File: config.mk
export PLATFORM = asap7
export DESIGN_NAME = piece_mover
export DESIGN_NICKNAME = d
export VERILOG_FILES = /design/src/rtl/arcade_defs.sv /design/src/rtl/gravity_timer.sv /design/src/rtl/piece_mover.sv
export SDC_FILE = /design/constraint.sdc
export NUM_CORES = 1
export LEC_CHECK = 0
export ABC_AREA = 0
export BUFFER_PORTS_ARGS = -buffer_cell BUFx2_ASAP7_75t_R
export CAP_MARGIN = 20
export CORE_MARGIN = 1.2
export CORE_UTILIZATION = 50
export CORNER = BC
export DETAILED_ROUTE_END_ITERATION = 6
export PLACE_DENSITY = 0.79
export SETUP_SLACK_MARGIN = 10.0
export SLEW_MARGIN = 20
export SYNTH_ARGS = -nofsm -noshare
export SYNTH_HDL_FRONTEND = slang
export SYNTH_SLANG_ARGS = --single-unit
File: constraint.sdc
# times in ps, capacitances in fF
create_clock -name clk -period 260 [get_ports clk]
set_clock_uncertainty 10 [all_clocks]
set_input_delay 52 -clock clk [delete_from_list [all_inputs] [get_ports clk]]
set_output_delay 52 -clock clk [all_outputs]
set_load 10 [all_outputs]
File: src/rtl/arcade_defs.sv
// Shared board geometry, coordinate widths and piece-mover state encoding
// for the arcade block-stacking game.
package arcade_defs;

    localparam int BOARD_W = 10;
    localparam int BOARD_H = 20;
    localparam int X_W     = 4;
    localparam int Y_W     = 5;

    typedef enum logic [1:0] {
        ST_SPAWN    = 2'd0,
        ST_FALL     = 2'd1,
        ST_LOCK     = 2'd2,
        ST_GAMEOVER = 2'd3
    } state_e;

endpackage

File: src/rtl/gravity_timer.sv
// Free-running gravity divider: pulses tick on the last count of each
// DIV-cycle period while enabled, and holds at zero while disabled.
module gravity_timer #(
    parameter int DIV = 25000000
) (
    input  logic clk,
    input  logic rst,
    input  logic enable,
    output logic tick
);

    localparam int            CW   = (DIV > 1) ? $clog2(DIV) : 1;
    localparam logic [CW-1:0] LAST = CW'(DIV - 1);

    logic [CW-1:0] cnt_q, cnt_d;

    // NOTE: give every always_comb output a default first, so no path can infer a latch.
    always_comb begin
        cnt_d = cnt_q;
        if (!enable || cnt_q == LAST) begin
            cnt_d = '0;
        end else begin
            cnt_d = cnt_q + 1'b1;
        end
    end

    always_ff @(posedge clk) begin
        if (rst) begin
            cnt_q <= '0;
        end else begin
            cnt_q <= cnt_d;
        end
    end

    assign tick = enable && (cnt_q == LAST);

endmodule

File: src/rtl/piece_mover.sv
// Moves the single active piece on the board: spawn, gravity and button
// moves with collision queries, then a lock handshake to the board store.
module piece_mover
    import arcade_defs::*;
#(
    parameter int BOARD_W     = arcade_defs::BOARD_W,
    parameter int BOARD_H     = arcade_defs::BOARD_H,
    parameter int GRAVITY_DIV = 25000000,
    parameter int SPAWN_X     = 4
) (
    input  logic           clk,
    input  logic           rst,
    input  logic           btn_left,
    input  logic           btn_right,
    input  logic           btn_drop,
    output logic [X_W-1:0] occ_x,
    output logic [Y_W-1:0] occ_y,
    input  logic           occ_hit,
    output logic [X_W-1:0] x_pos,
    output logic [Y_W-1:0] y_pos,
    output logic           piece_active,
    output logic           lock_valid,
    input  logic           lock_ready,
    output logic           game_over
);

    state_e         state_q, state_d;
    logic [X_W-1:0] x_q, x_d;
    logic [Y_W-1:0] y_q, y_d;
    logic           active_q, active_d;
    logic           tick;

    gravity_timer #(
        .DIV (GRAVITY_DIV)
    ) u_gravity_timer (
        .clk    (clk),
        .rst    (rst),
        .enable (state_q == ST_FALL),
        .tick   (tick)
    );

    // Down outranks lateral moves; opposing lateral buttons cancel out.
    logic down_req, left_req, right_req;
    logic at_floor, at_left, at_right;

    assign down_req  = tick | btn_drop;
    assign left_req  = btn_left & ~btn_right;
    assign right_req = btn_right & ~btn_left;
    assign at_floor  = (y_q == Y_W'(BOARD_H - 1));
    assign at_left   = (x_q == '0);
    assign at_right  = (x_q == X_W'(BOARD_W - 1));

    // NOTE: sequential state uses non-blocking assignments so every register samples pre-edge values.
    always_ff @(posedge clk) begin
        if (rst) begin
            state_q  <= ST_SPAWN;
            x_q      <= '0;
            y_q      <= '0;
            active_q <= 1'b0;
        end else begin
            state_q  <= state_d;
            x_q      <= x_d;
            y_q      <= y_d;
            active_q <= active_d;
        end
    end

    always_comb begin
        state_d  = state_q;
        x_d      = x_q;
        y_d      = y_q;
        active_d = active_q;
        case (state_q)
            ST_SPAWN: begin
                if (occ_hit) begin
                    state_d  = ST_GAMEOVER;
                    active_d = 1'b0;
                end else begin
                    state_d  = ST_FALL;
                    x_d      = X_W'(SPAWN_X);
                    y_d      = '0;
                    active_d = 1'b1;
                end
            end
            ST_FALL: begin
                if (down_req) begin
                    if (at_floor || occ_hit) begin
                        state_d = ST_LOCK;
                    end else begin
                        y_d = y_q + 1'b1;
                    end
                end else if (left_req) begin
                    if (!at_left && !occ_hit) begin
                        x_d = x_q - 1'b1;
                    end
                end else if (right_req) begin
                    if (!at_right && !occ_hit) begin
                        x_d = x_q + 1'b1;
                    end
                end
            end
            ST_LOCK: begin
                if (lock_ready) begin
                    state_d  = ST_SPAWN;
                    active_d = 1'b0;
                end
            end
            ST_GAMEOVER: begin
                active_d = 1'b0;
            end
            default: begin
                state_d = ST_SPAWN;
            end
        endcase
    end

    // The query address only steps off the piece when a legal move needs checking.
    always_comb begin
        occ_x      = x_q;
        occ_y      = y_q;
        lock_valid = 1'b0;
        game_over  = 1'b0;
        case (state_q)
            ST_SPAWN: begin
                occ_x = X_W'(SPAWN_X);
                occ_y = '0;
            end
            ST_FALL: begin
                if (down_req) begin
                    if (!at_floor) occ_y = y_q + 1'b1;
                end else if (left_req) begin
                    if (!at_left) occ_x = x_q - 1'b1;
                end else if (right_req) begin
                    if (!at_right) occ_x = x_q + 1'b1;
                end
            end
            ST_LOCK:     lock_valid = 1'b1;
            ST_GAMEOVER: game_over  = 1'b1;
            default: begin
                occ_x = x_q;
            end
        endcase
    end

    assign x_pos        = x_q;
    assign y_pos        = y_q;
    assign piece_active = active_q;

endmodule

After elaboration in Yosys (flattened, before gate mapping)
Index checks and enable logic that the tools add are counted.
Widths: inputs -> output; s select.
- add/subtract/negate cells: 4
- $mul: 0
- divide/modulo/power cells: 0
- magnitude comparators: 0
- eq/ne operators: 15
- shifts and indexed selects: 0
- mux-type cells: 30
- bitwise logic cells: 5
- reduce and logical (&&, ||, !) cells: 19
- operators with widths (cell ; number):
    $mux 4 ; 11
    $add 25x1->25 const B ; 1
    $eq 25x25->1 const B ; 1
    $mux 5 ; 5
    $pmux 5 s2 ; 2
    $pmux 4 s2 ; 2
    $ne 2x2->1 const B ; 6
    $ne 3x3->1 const B ; 3
    $mux 2 ; 4
    $reduce_and 4->1 ; 2
    $pmux 2 s3 ; 1
    $reduce_and 6->1 ; 1
    $reduce_bool 3->1 ; 2
    $add 5x1->5 const B ; 1
    $eq 5x5->1 const B ; 1
    $add 4x1->4 const B ; 1
    $eq 2x2->1 const B ; 2
    $eq 4x4->1 const B ; 1
    $logic_not 1->1 ; 4
    $logic_not 4->1 ; 1
    $mux 1 ; 4
    $sub 4x1->4 const B ; 1
    $logic_and 1x1->1 ; 3
    $pmux 1 s3 ; 1
    other kinds (9) ; 12
- bits in registers: 37
- bits in latches: 0
- bits in writable memories: 0
- bits in read-only memories: 0
- input port bits: 7
- logic and storage cells: 78
- memories: 0

Logic depth before layout (Yosys ltp)
Gate-level depths: netlist of run 1.
- depth in word-level cells: 8
- gate-level depth with buffers: 7
- gate-level depth less buffers: 6

Hierarchy
From an unflattened synthesis of run 1, not the netlist that was laid out.
- cells, all modules: 282
- area total of the unflattened synthesis: 35.109 um^2
- by module, submodules not included (module ; times used ; cells each ; area each (um^2) ; seq. area each (um^2)):
    piece_mover ; 1 ; 164 ; 18.706 ; 3.499
    gravity_timer ; 1 ; 118 ; 16.402 ; 7.290

Least setup slack after synthesis of run 1
Ideal clock, no wire load.
- path kind: register -> output
- from: reg u_gravity_timer.cnt_q[0]
- to: out occ_y[3]
- arrival: 239.7 ps
- path slack: -41.7 ps
- stages on the path, launching flop included: 8
- buffers on the path: 1
- cell sequence: DFFHQNx1 OR5x1 OR2x4 BUFx2 OR2x2 OAI21x1 AOI211x1 OR3x1
- word-level cells in the longest chain between the ends: 5
- RTL lines (element ; line ; source):
    start, declared ; gravity_timer.sv:15 ; logic [CW-1:0] cnt_q, cnt_d;
    start signal, assigned ; gravity_timer.sv:31 ; cnt_q <= cnt_d;
    $eq 25x25->1 ; gravity_timer.sv:35 ; assign tick = enable && (cnt_q == LAST);
    $logic_and 1x1->1 ; gravity_timer.sv:35 ;
    $or 1x1->1 ; piece_mover.sv:46 ; assign down_req = tick | btn_drop;
    $mux 5 ; piece_mover.sv:129 ; if (down_req) begin
    $pmux 5 s2 ; piece_mover.sv:123 ; case (state_q)
    end, declared ; piece_mover.sv:17 ; output logic [Y_W-1:0] occ_y,
No other way between the ends.

Final worst setup path of run 1
- from: reg u_gravity_timer.cnt_q[11]
- to: out occ_y[1]
Same word-level chain as after synthesis.

==> metrics.csv, run 1 <==
metric,value,unit
CP arrival,259,ps
critical path class,flop to output pin,
routability congestion estimate,0.606,
Sink Count,37,
Final Hold Fails,0,
RSZ-0062 raised after global routing,yes,
Setup WS post-layout,-60.6,ps
1st-iter DRT viols,119,
Nets,394,
"Period Utilization, post-route",123,%
Lkg Pwr,0.0361,uW
die area,118,sq um
setup violators final,9,
crit path time final,321,ps
Root Buffer Master,BUFx2,
Initial Util,52.8,%
pwr/cell area,16300,nW/um^2
post-synthesis sequential area ratio,30.2,%
crit-path max FO,5,
worst path bufs/invs,2,
Yosys top cell by area,DFFHQNx1,
top-count cell post-synth,DFFHQNx1,
via count,3101,
prevailing post-synth register cell,DFFHQNx1,
CTS tree,built,
Post-DRT Antenna Nets,0,
post-route setup TNS,-469,ps
crit end category,output pin,
post-synth top area share,30.2,%
global router's overall resource usage,7.75,%
Die X,10.9,microns
vias in the first global route,2913,
first-pass GRT wire length,1250,microns
# IOs,28,
synth top area cells,"DFFHQNx1, NAND2x1, AND3x1",
status,"complete, but fails checks",
router iterations before antenna repair,4,
"Data required, critical path",198,ps
Synth async-reset ratio,0,%
fmax,3120,MHz
FP Rows,30,
worst-path cell chain,OR4x2 -> OR4x1 -> OR3x1 -> OAI21x1 -> BUFx3 -> NAND2x1 -> OA211x2 -> BUFx6f,
Hold Path Depth,2,
maxcap violations,0,
post-synth net total,307,
synth cell count leaders,"DFFHQNx1, NAND2x1, AND3x1",
clk slew on worst S/H paths,28,ps
Post-Route WL,769,microns
placed cell count,428,
worst ir drop on vdd,0.00462,V
Post-Syn Instances,300,
worst reg2reg path depth,7,
distinct cell type count after synthesis,35,
Layout Cells excl Fill,448,
Final Max Slew Viols,0,
core area,67.8,sq um
vias per std cell,6.92,
FF-to-FF setup slack,10,ps
slew of the pin with the lowest slew margin,58.3,ps
mapped cell area,35.8,sq um
fill count,341,
Hold Startpoint,rst,
H-tree depth,2,
flop and latch count out of synthesis,37,
crit-path max cell delay,42,ps
slew margin rel.,81.8,%
Die Height,10.9,microns
Synth Area per Inst,0.119,sq um
CTS buffer count,5,
later-pin clock latency in the skew report,40,ps
input/output buffers,27,
detailed-route DRC error count,0,
share of layout cells above drive strength 1,45.4,%
Hold Path Class,input port to flop,
Critical-path top delay cell,DFFHQNx1,
Reg2Reg Capture Point,u_gravity_timer.cnt_q[24],
HPWL Detailed,556,microns
Crit path max-delay family,simple AND/OR/NAND/NOR gates,
worst reg2reg startpoint,u_gravity_timer.cnt_q[0],
largest net degree at the start of global routing,23,
crit path launch type,flop,
total grt overflow,0,
n_diodes,0,
failing checks,negative setup slack,
Worst Hold End,x_pos[3],
CP startpoint,u_gravity_timer.cnt_q[11],
Synth warnings,1,
synth-to-layout area growth,30.3,%
WL/cell,1.72,microns
Max Root-Sink Buffers,2,
cells in the final DEF (no fill, tap or decap), types with 8 or more instances in the layout:
cell type / synthesis / final
AND2x2: 13 / 12
AND3x1: 29 / 29
AO21x1: 11 / 10
BUFx2: 14 / 23
BUFx3: 0 / 65
BUFx6f: 0 / 10
DFFHQNx1: 37 / 37
INVx1: 25 / 25
NAND2x1: 34 / 34
NOR2x1: 8 / 8
OA211x2: 9 / 9
OA21x2: 13 / 13
OAI21x1: 9 / 10
OR2x2: 11 / 11
OR3x1: 22 / 20
registers in the layout (all words and copies together) (netlist names):
signal / cells
y_pos: 5
state_q: 2
piece_active: 1
x_pos: 4
u_gravity_timer.cnt_q: 25
what timing repair did:
item                                    4_1_cts  5_1_grt
gates resized for setup                      27        3
setup buffers                                 7        4
hold buffers                                  0        0
gates cloned                                  1        0
pin swaps                                    13       11
endpoints found under the setup margin       16       15
cell type report:
class | count | area, sq um | share of cell area, %
Timing Repair Buffer | 93 | 8.46 | 18.1
Inverter | 25 | 1.09 | 2.35
Sequential cell | 37 | 10.8 | 23.2
Clock buffer | 8 | 1.27 | 2.72
Tap cell | 60 | 1.75 | 3.75
Multi-Input combinational cell | 225 | 23.2 | 49.9
metrics by stage:
step / total power, uW / setup slack (ps) / cell area (sq um) / hold WS, ps / util [%]
after floorplan: 491 / -27.9 / 36.2 / 33.8 / -
after global placement: 544 / -24.3 / 43.5 / 34.8 / 64.1
after detailed placement: 547 / -27.8 / 43.5 / 35.4 / 64.1
after CTS: 758 / -58.3 / 46.1 / 10.2 / 68.0
after global routing: 777 / -65.5 / 46.6 / 9.70 / 68.7
final: 761 / -60.6 / 46.6 / 10.3 / 68.7
power by group:
| group | leakage (uW) | switching [uW] | internal [uW] |
|---|---|---|---|
| clock network | 0.00113 | 79.2 | 129 |
| logic | 0.0289 | 185 | 127 |
| registers | 0.00608 | 8.97 | 231 |
logic make-up after synthesis:
| kind of cell | count (synthesis) | share of synthesized area [%] |
|---|---|---|
| simple gates | 156 | 41.2 |
| compound gates | 62 | 20.1 |
| buf+inv | 39 | 5.91 |
| flops | 37 | 30.2 |
| xor+xnor | 6 | 2.69 |
routing by layer:
metal  up-vias  wire [microns]  track usage [%]
M1        1245               -                -
M2        1644             290             16.6
M3         188             393             16.5
M4          24              63             2.03
M5           0              22             2.13
M6           0               0                0
M7           -               0                0
worst max-delay path by stage:
stage	end	slack [ps]	cells after the start
floorplan	occ_y[3]	-28	7
global placement	occ_y[1]	-24	8
detailed placement	occ_y[1]	-28	8
CTS	occ_y[1]	-58	8
global route	occ_y[1]	-66	8
finish	occ_y[1]	-61	8
No activity file was read; power rests on OpenSTA's default activity.
==> inputs of run 2 (changes only) <==
--- a/config.mk
+++ b/config.mk
@@ -17,4 +17,6 @@
 export SLEW_MARGIN = 20
 export SYNTH_ARGS = -nofsm -noshare
 export SYNTH_HDL_FRONTEND = slang
+export SYNTH_HIERARCHICAL = 1
+export SYNTH_MINIMUM_KEEP_SIZE = 0
 export SYNTH_SLANG_ARGS = --single-unit
==> run 2 against run 1 <==
The run still ends with negative setup slack unresolved. Area after synthesis down 1.8%. Non-clock buffer count down 10. Sequential share of layout area up 1.5 points. Die area down 1.4%.
==> metrics.csv, run 2 <==
metric,value,unit
status,"complete, but fails checks",
failing checks,negative setup slack,
Final Power,503,uW
crit path time final,329,ps
FP Rows,30,
distinct cell type count after synthesis,42,
CP arrival,267,ps
crit path launch type,flop,
Max Root-Sink Buffers,2,
"Data required, critical path",198,ps
total grt overflow,0,
fmax,3040,MHz
compound-gate portion of the synthesized area,21.3,%
Final Max Slew Viols,0,
die area,116,sq um
flop and latch count out of synthesis,37,
detailed-route DRC error count,0,
Yosys top cell by area,DFFHQNx1,
largest family of logic cells by synthesized area,simple AND/OR/NAND/NOR gates,
post-synth net total,289,
DR WL M4,67,microns
adder-cell area share of the yosys netlist,0,%
input/output buffers,27,
slew margin rel.,82.7,%
Top reg by flops,u_gravity_timer/cnt_q,
synth-to-layout area growth,24.7,%
Root Buffer Master,BUFx2,
clk slew on worst S/H paths,25,ps
combinational share of power,31.8,%
clock share of power,22.1,%
crit-path max FO,4,
routability congestion estimate,0.577,
simple-gate portion of the synthesized area,35.5,%
pwr/cell area,11500,nW/um^2
Switch Pwr,171,uW
wire length on M3,345,microns
first-pass GRT wire length,1170,microns
prevailing post-synth register cell,DFFHQNx1,
Lkg Pwr,0.0324,uW
Post-Syn Instances,282,
H-tree depth,2,
crit end category,output pin,
setup violators final,17,
Post-Route WL,688,microns
fraction of power spent switching nets,33.9,%
post-synth top area share,30.7,%
vias in the first global route,2674,
CTS tree,built,
largest net degree at the start of global routing,23,
Hold Path Depth,2,
maxcap violations,0,
Die Height,10.8,microns
Post-DRT Antenna Nets,0,
CP startpoint,u_gravity_timer/cnt_q[18],
"Period Utilization, post-route",126,%
Synth Area per Inst,0.125,sq um
Final Hold Fails,0,
HPWL Detailed,534,microns
share of layout cells above drive strength 1,46.2,%
FF+latch area,10.8,sq um
1st-iter DRT viols,69,
Synth async-reset ratio,0,%
Sink Count,37,
xor/xnor cell area share of the yosys netlist,4.11,%
WL/cell,1.64,microns
most frequent cells in the layout,"BUFx3, DFFHQNx1, AND3x1",
Hold Startpoint,rst,
slew of the pin with the lowest slew margin,55.3,ps
worst ir drop on vdd,0.00317,V
M2 WL,255,microns
Top Metal Used,M5,
Hold WS,14.9,ps
via count,2834,
Sequential Power Share,46.1,%
number of flip-flops in the largest register,25,
core area,67.4,sq um
mapped cell area,35.1,sq um
Initial Util,52.1,%
# IOs,28,
router iterations before antenna repair,4,
fill count,347,
worst reg2reg startpoint,u_gravity_timer/cnt_q[4],
Int Power,333,uW
post-synthesis sequential area ratio,30.7,%
worst reg2reg path depth,10,
Nets,366,
top-count cell post-synth,DFFHQNx1,
"commonest non-fill, non-tap cell in the layout",BUFx3,
Synth warnings,33,
critical path class,flop to output pin,
RSZ-0062 raised after global routing,yes,
CTS buffer count,5,
Hold Path Class,input port to flop,
later-pin clock latency in the skew report,38,ps
n_diodes,0,
Setup WS post-layout,-68.9,ps
multi-input combinational cell area,21.6,sq um
synth cell count leaders,"DFFHQNx1, AND3x1, NAND2x1",
Die X,10.8,microns
vias per std cell,6.76,
global router's overall resource usage,7.62,%
synth top area cells,"DFFHQNx1, AND3x1, NAND2x1",
-- run 2: cell types whose count changed after synthesis, sizes merged, moves of 3 or more --
cell / previous run / this run
OAI21: 9 / 16
AND2: 14 / 9
OR3: 28 / 22
OR4: 8 / 11
AO32: 5 / 2
OR2: 16 / 13
NAND2: 34 / 25
-- run 2: logic make-up after synthesis --
logic type	count (synthesis)
buf+inv	39
simple gates	132
flops	37
compound gates	65
xor+xnor	9
-- run 2: cell type report --
type | count | share of cell area, %
Multi-Input combinational cell | 206 | 49.4
Sequential cell | 37 | 24.6
Timing Repair Buffer | 83 | 17.8
Tap cell | 60 | 4.00
Inverter | 26 | 2.93
Clock buffer | 7 | 1.27
-- run 2: power groups by stage --
stage / combinational (uW) / clock (uW) / sequential [uW]
after global routing: 165 / 117 / 233
after floorplan: 123 / 0 / 238
after detailed placement: 147 / 0 / 241
final: 160 / 111 / 232
after CTS: 158 / 111 / 232
after global placement: 146 / 0 / 241
-- run 2: critical path, stage by stage (launching register included) --
cell      delay (ps)
DFFHQNx1          42
OR3x1             16
OR2x2             19
NOR2x1            10
AND3x1            17
OR2x2             21
OR3x2             26
OR3x1             20
OA211x2           26
OAI21x1           11
BUFx6f            18
-- run 2: per-stage QoR --
step           area, sq um  TNS (ps)  util, %  cells  setup WS (ps)
3_5_place_dp          41.7      -299     61.9    407          -37.1
6_report              43.8      -673     65.0    419          -68.9
3_3_place_gp          41.7      -270     61.9    407          -34.4
2_1_floorplan         35.2      -421        -    282          -53.9
5_1_grt               43.8      -812     65.0    419          -78.6
4_1_cts               43.5      -617     64.6    417          -68.7
-- run 2: worst paths after layout --
| path | slack (ps) | to |
|---|---|---|
| min reg2reg | 38 | piece_active |
| max | -69 | occ_x[0] |
| max reg2reg | -17 | y_pos[3] |
| min | 15 | piece_active |
-- run 2: what timing repair did --
action / 4_1_cts / 5_1_grt
gates resized for setup: 34 / 3
hold buffers: 0 / 0
setup buffers: 3 / 3
endpoints found under the setup margin: 16 / 19
gates cloned: 0 / 0
pin swaps: 21 / 8
-- run 2: routing by layer --
layer | vias up | GRT usage, %
M7 | - | 0
M6 | 0 | 0
M5 | 0 | 1.98
M4 | 26 | 2.16
M3 | 155 | 16.4
M2 | 1498 | 16.2
M1 | 1155 | -
==> inputs of run 3 (changes only) <==
==> constraint.sdc (replaced) <==
# times in ps, capacitances in fF
create_clock -name clk -period 280 [get_ports clk]
set_clock_uncertainty 10 [all_clocks]
set_input_delay 56 -clock clk [delete_from_list [all_inputs] [get_ports clk]]
set_output_delay 56 -clock clk [all_outputs]
set_load 10 [all_outputs]
==> run 3 against run 2 <==
The run still ends with negative setup slack unresolved. Critical path depth did not move. Largest power group unchanged. Global-route usage shrank 0.21 points. Cell count is 0.24% lower. Flip-flop and latch count unchanged. Final area is 0.93% lower. Clock-buffer cell count did not move. Highest routed layer unchanged. Via count fell by 1.5%.
==> metrics.csv, run 3 (synthesized netlist as in run 2, its figures left out) <==
metric,value,unit
"Period Utilization, post-route",119,%
"commonest non-fill, non-tap cell in the layout",BUFx3,
crit-path max FO,4,
"Data required, critical path",214,ps
die area,116,sq um
Final Hold Fails,0,
crit path time final,334,ps
synth-to-layout area growth,23.5,%
Lkg Pwr,0.0319,uW
share of layout cells above drive strength 1,45.8,%
Max Root-Sink Buffers,2,
number of flip-flops in the largest register,25,
DR WL M4,54,microns
detailed-route DRC error count,0,
via count,2792,
slew margin rel.,84.8,%
worst ir drop on vdd,0.00226,V
RSZ-0062 raised after global routing,yes,
global router's overall resource usage,7.41,%
most frequent cells in the layout,"BUFx3, DFFHQNx1, AND3x1",
clk slew on worst S/H paths,25,ps
FP Rows,30,
setup violators final,9,
wire length on M3,347,microns
CTS tree,built,
Die Height,10.8,microns
maxcap violations,0,
post-route setup TNS,-437,ps
Root Buffer Master,BUFx2,
Sink Count,37,
Post-DRT Antenna Nets,0,
Post-Route WL,673,microns
pwr/cell area,10600,nW/um^2
total grt overflow,0,
Top reg by flops,u_gravity_timer/cnt_q,
critical path class,flop to output pin,
HPWL Detailed,522,microns
vias per std cell,6.68,
input/output buffers,27,
Final Max Slew Viols,0,
first-pass GRT wire length,1130,microns
CP arrival,268,ps
slew of the pin with the lowest slew margin,48.7,ps
router iterations before antenna repair,4,
post-cts hold buffer count,0,
n_diodes,0,
fmax,2990,MHz
vias in the first global route,2583,
core area,67.4,sq um
1st-iter DRT viols,104,
WL/cell,1.61,microns
Die X,10.8,microns
routability congestion estimate,0.609,
# IOs,28,
largest net degree at the start of global routing,26,
Setup WS post-layout,-54.1,ps
Hold Path Class,input port to flop,
Initial Util,52.1,%
FF-to-FF setup slack,21,ps
Hold WS,18.7,ps
status,"complete, but fails checks",
M2 WL,256,microns
H-tree depth,2,
Nets,365,
failing checks,negative setup slack,
later-pin clock latency in the skew report,39,ps
crit path launch type,flop,
crit end category,output pin,
CTS buffer count,5,
-- run 3: changes by cell type in the layout (fill, tap and decap cells not counted), sizes merged --
cell,delta
BUF,-1
-- run 3: through the flow --
step	util (%)	power [uW]	instance area (sq um)	setup WS (ps)	std cells
floorplan	-	336	35.2	-37.9	282
global placement	61.9	359	41.7	-18.1	407
detailed placement	61.9	360	41.7	-21.7	407
CTS	64.3	463	43.3	-53.7	417
global route	64.4	474	43.4	-63.1	418
finish	64.4	462	43.4	-54.1	418
-- run 3: worst max-delay path, stage by stage (launching register included) --
cell and delay, ps:
DFFHQNx1 45, NOR3x1 14, AND5x1 17, AND3x1 14, AND3x1 15, OR2x2 21
OR3x2 27, OR3x1 20, OA211x2 26, OAI21x1 11, BUFx6f 18
-- run 3: per-layer routing --
layer	share of wire [%]	track usage, %
M2	38	16.4
M4	8.0	1.95
M7	0	0
M5	2.2	1.69
M3	52	15.7
M6	0	0
-- run 3: worst paths after layout --
check | from | endpoint | cells after the start
min reg2reg | piece_active | piece_active | 2
max | u_gravity_timer/cnt_q[12] | occ_x[0] | 10
min | rst | piece_active | 2
max reg2reg | u_gravity_timer/cnt_q[4] | y_pos[1] | 9
-- run 3: area by class of cell --
class / instances / area (sq um)
Sequential cell: 37 / 10.8
Fill cell: 366 / 24.0
Tap cell: 60 / 1.75
Multi-Input combinational cell: 206 / 21.5
Clock buffer: 7 / 0.554
Timing Repair Buffer: 82 / 7.49
Inverter: 26 / 1.28
-- run 3: repair_timing --
action / 4_1_cts / 5_1_grt
pin swaps: 13 / 0
resized for setup: 29 / 0
endpoints found under the setup margin: 9 / 9
gates cloned: 0 / 0
setup buffers: 3 / 1
-- run 3: where the power goes --
group | switching [uW] | internal [uW]
sequential | 7.51 | 207
combinational | 83.5 | 60.7
clock | 66.0 | 37.3
total | 157 | 305
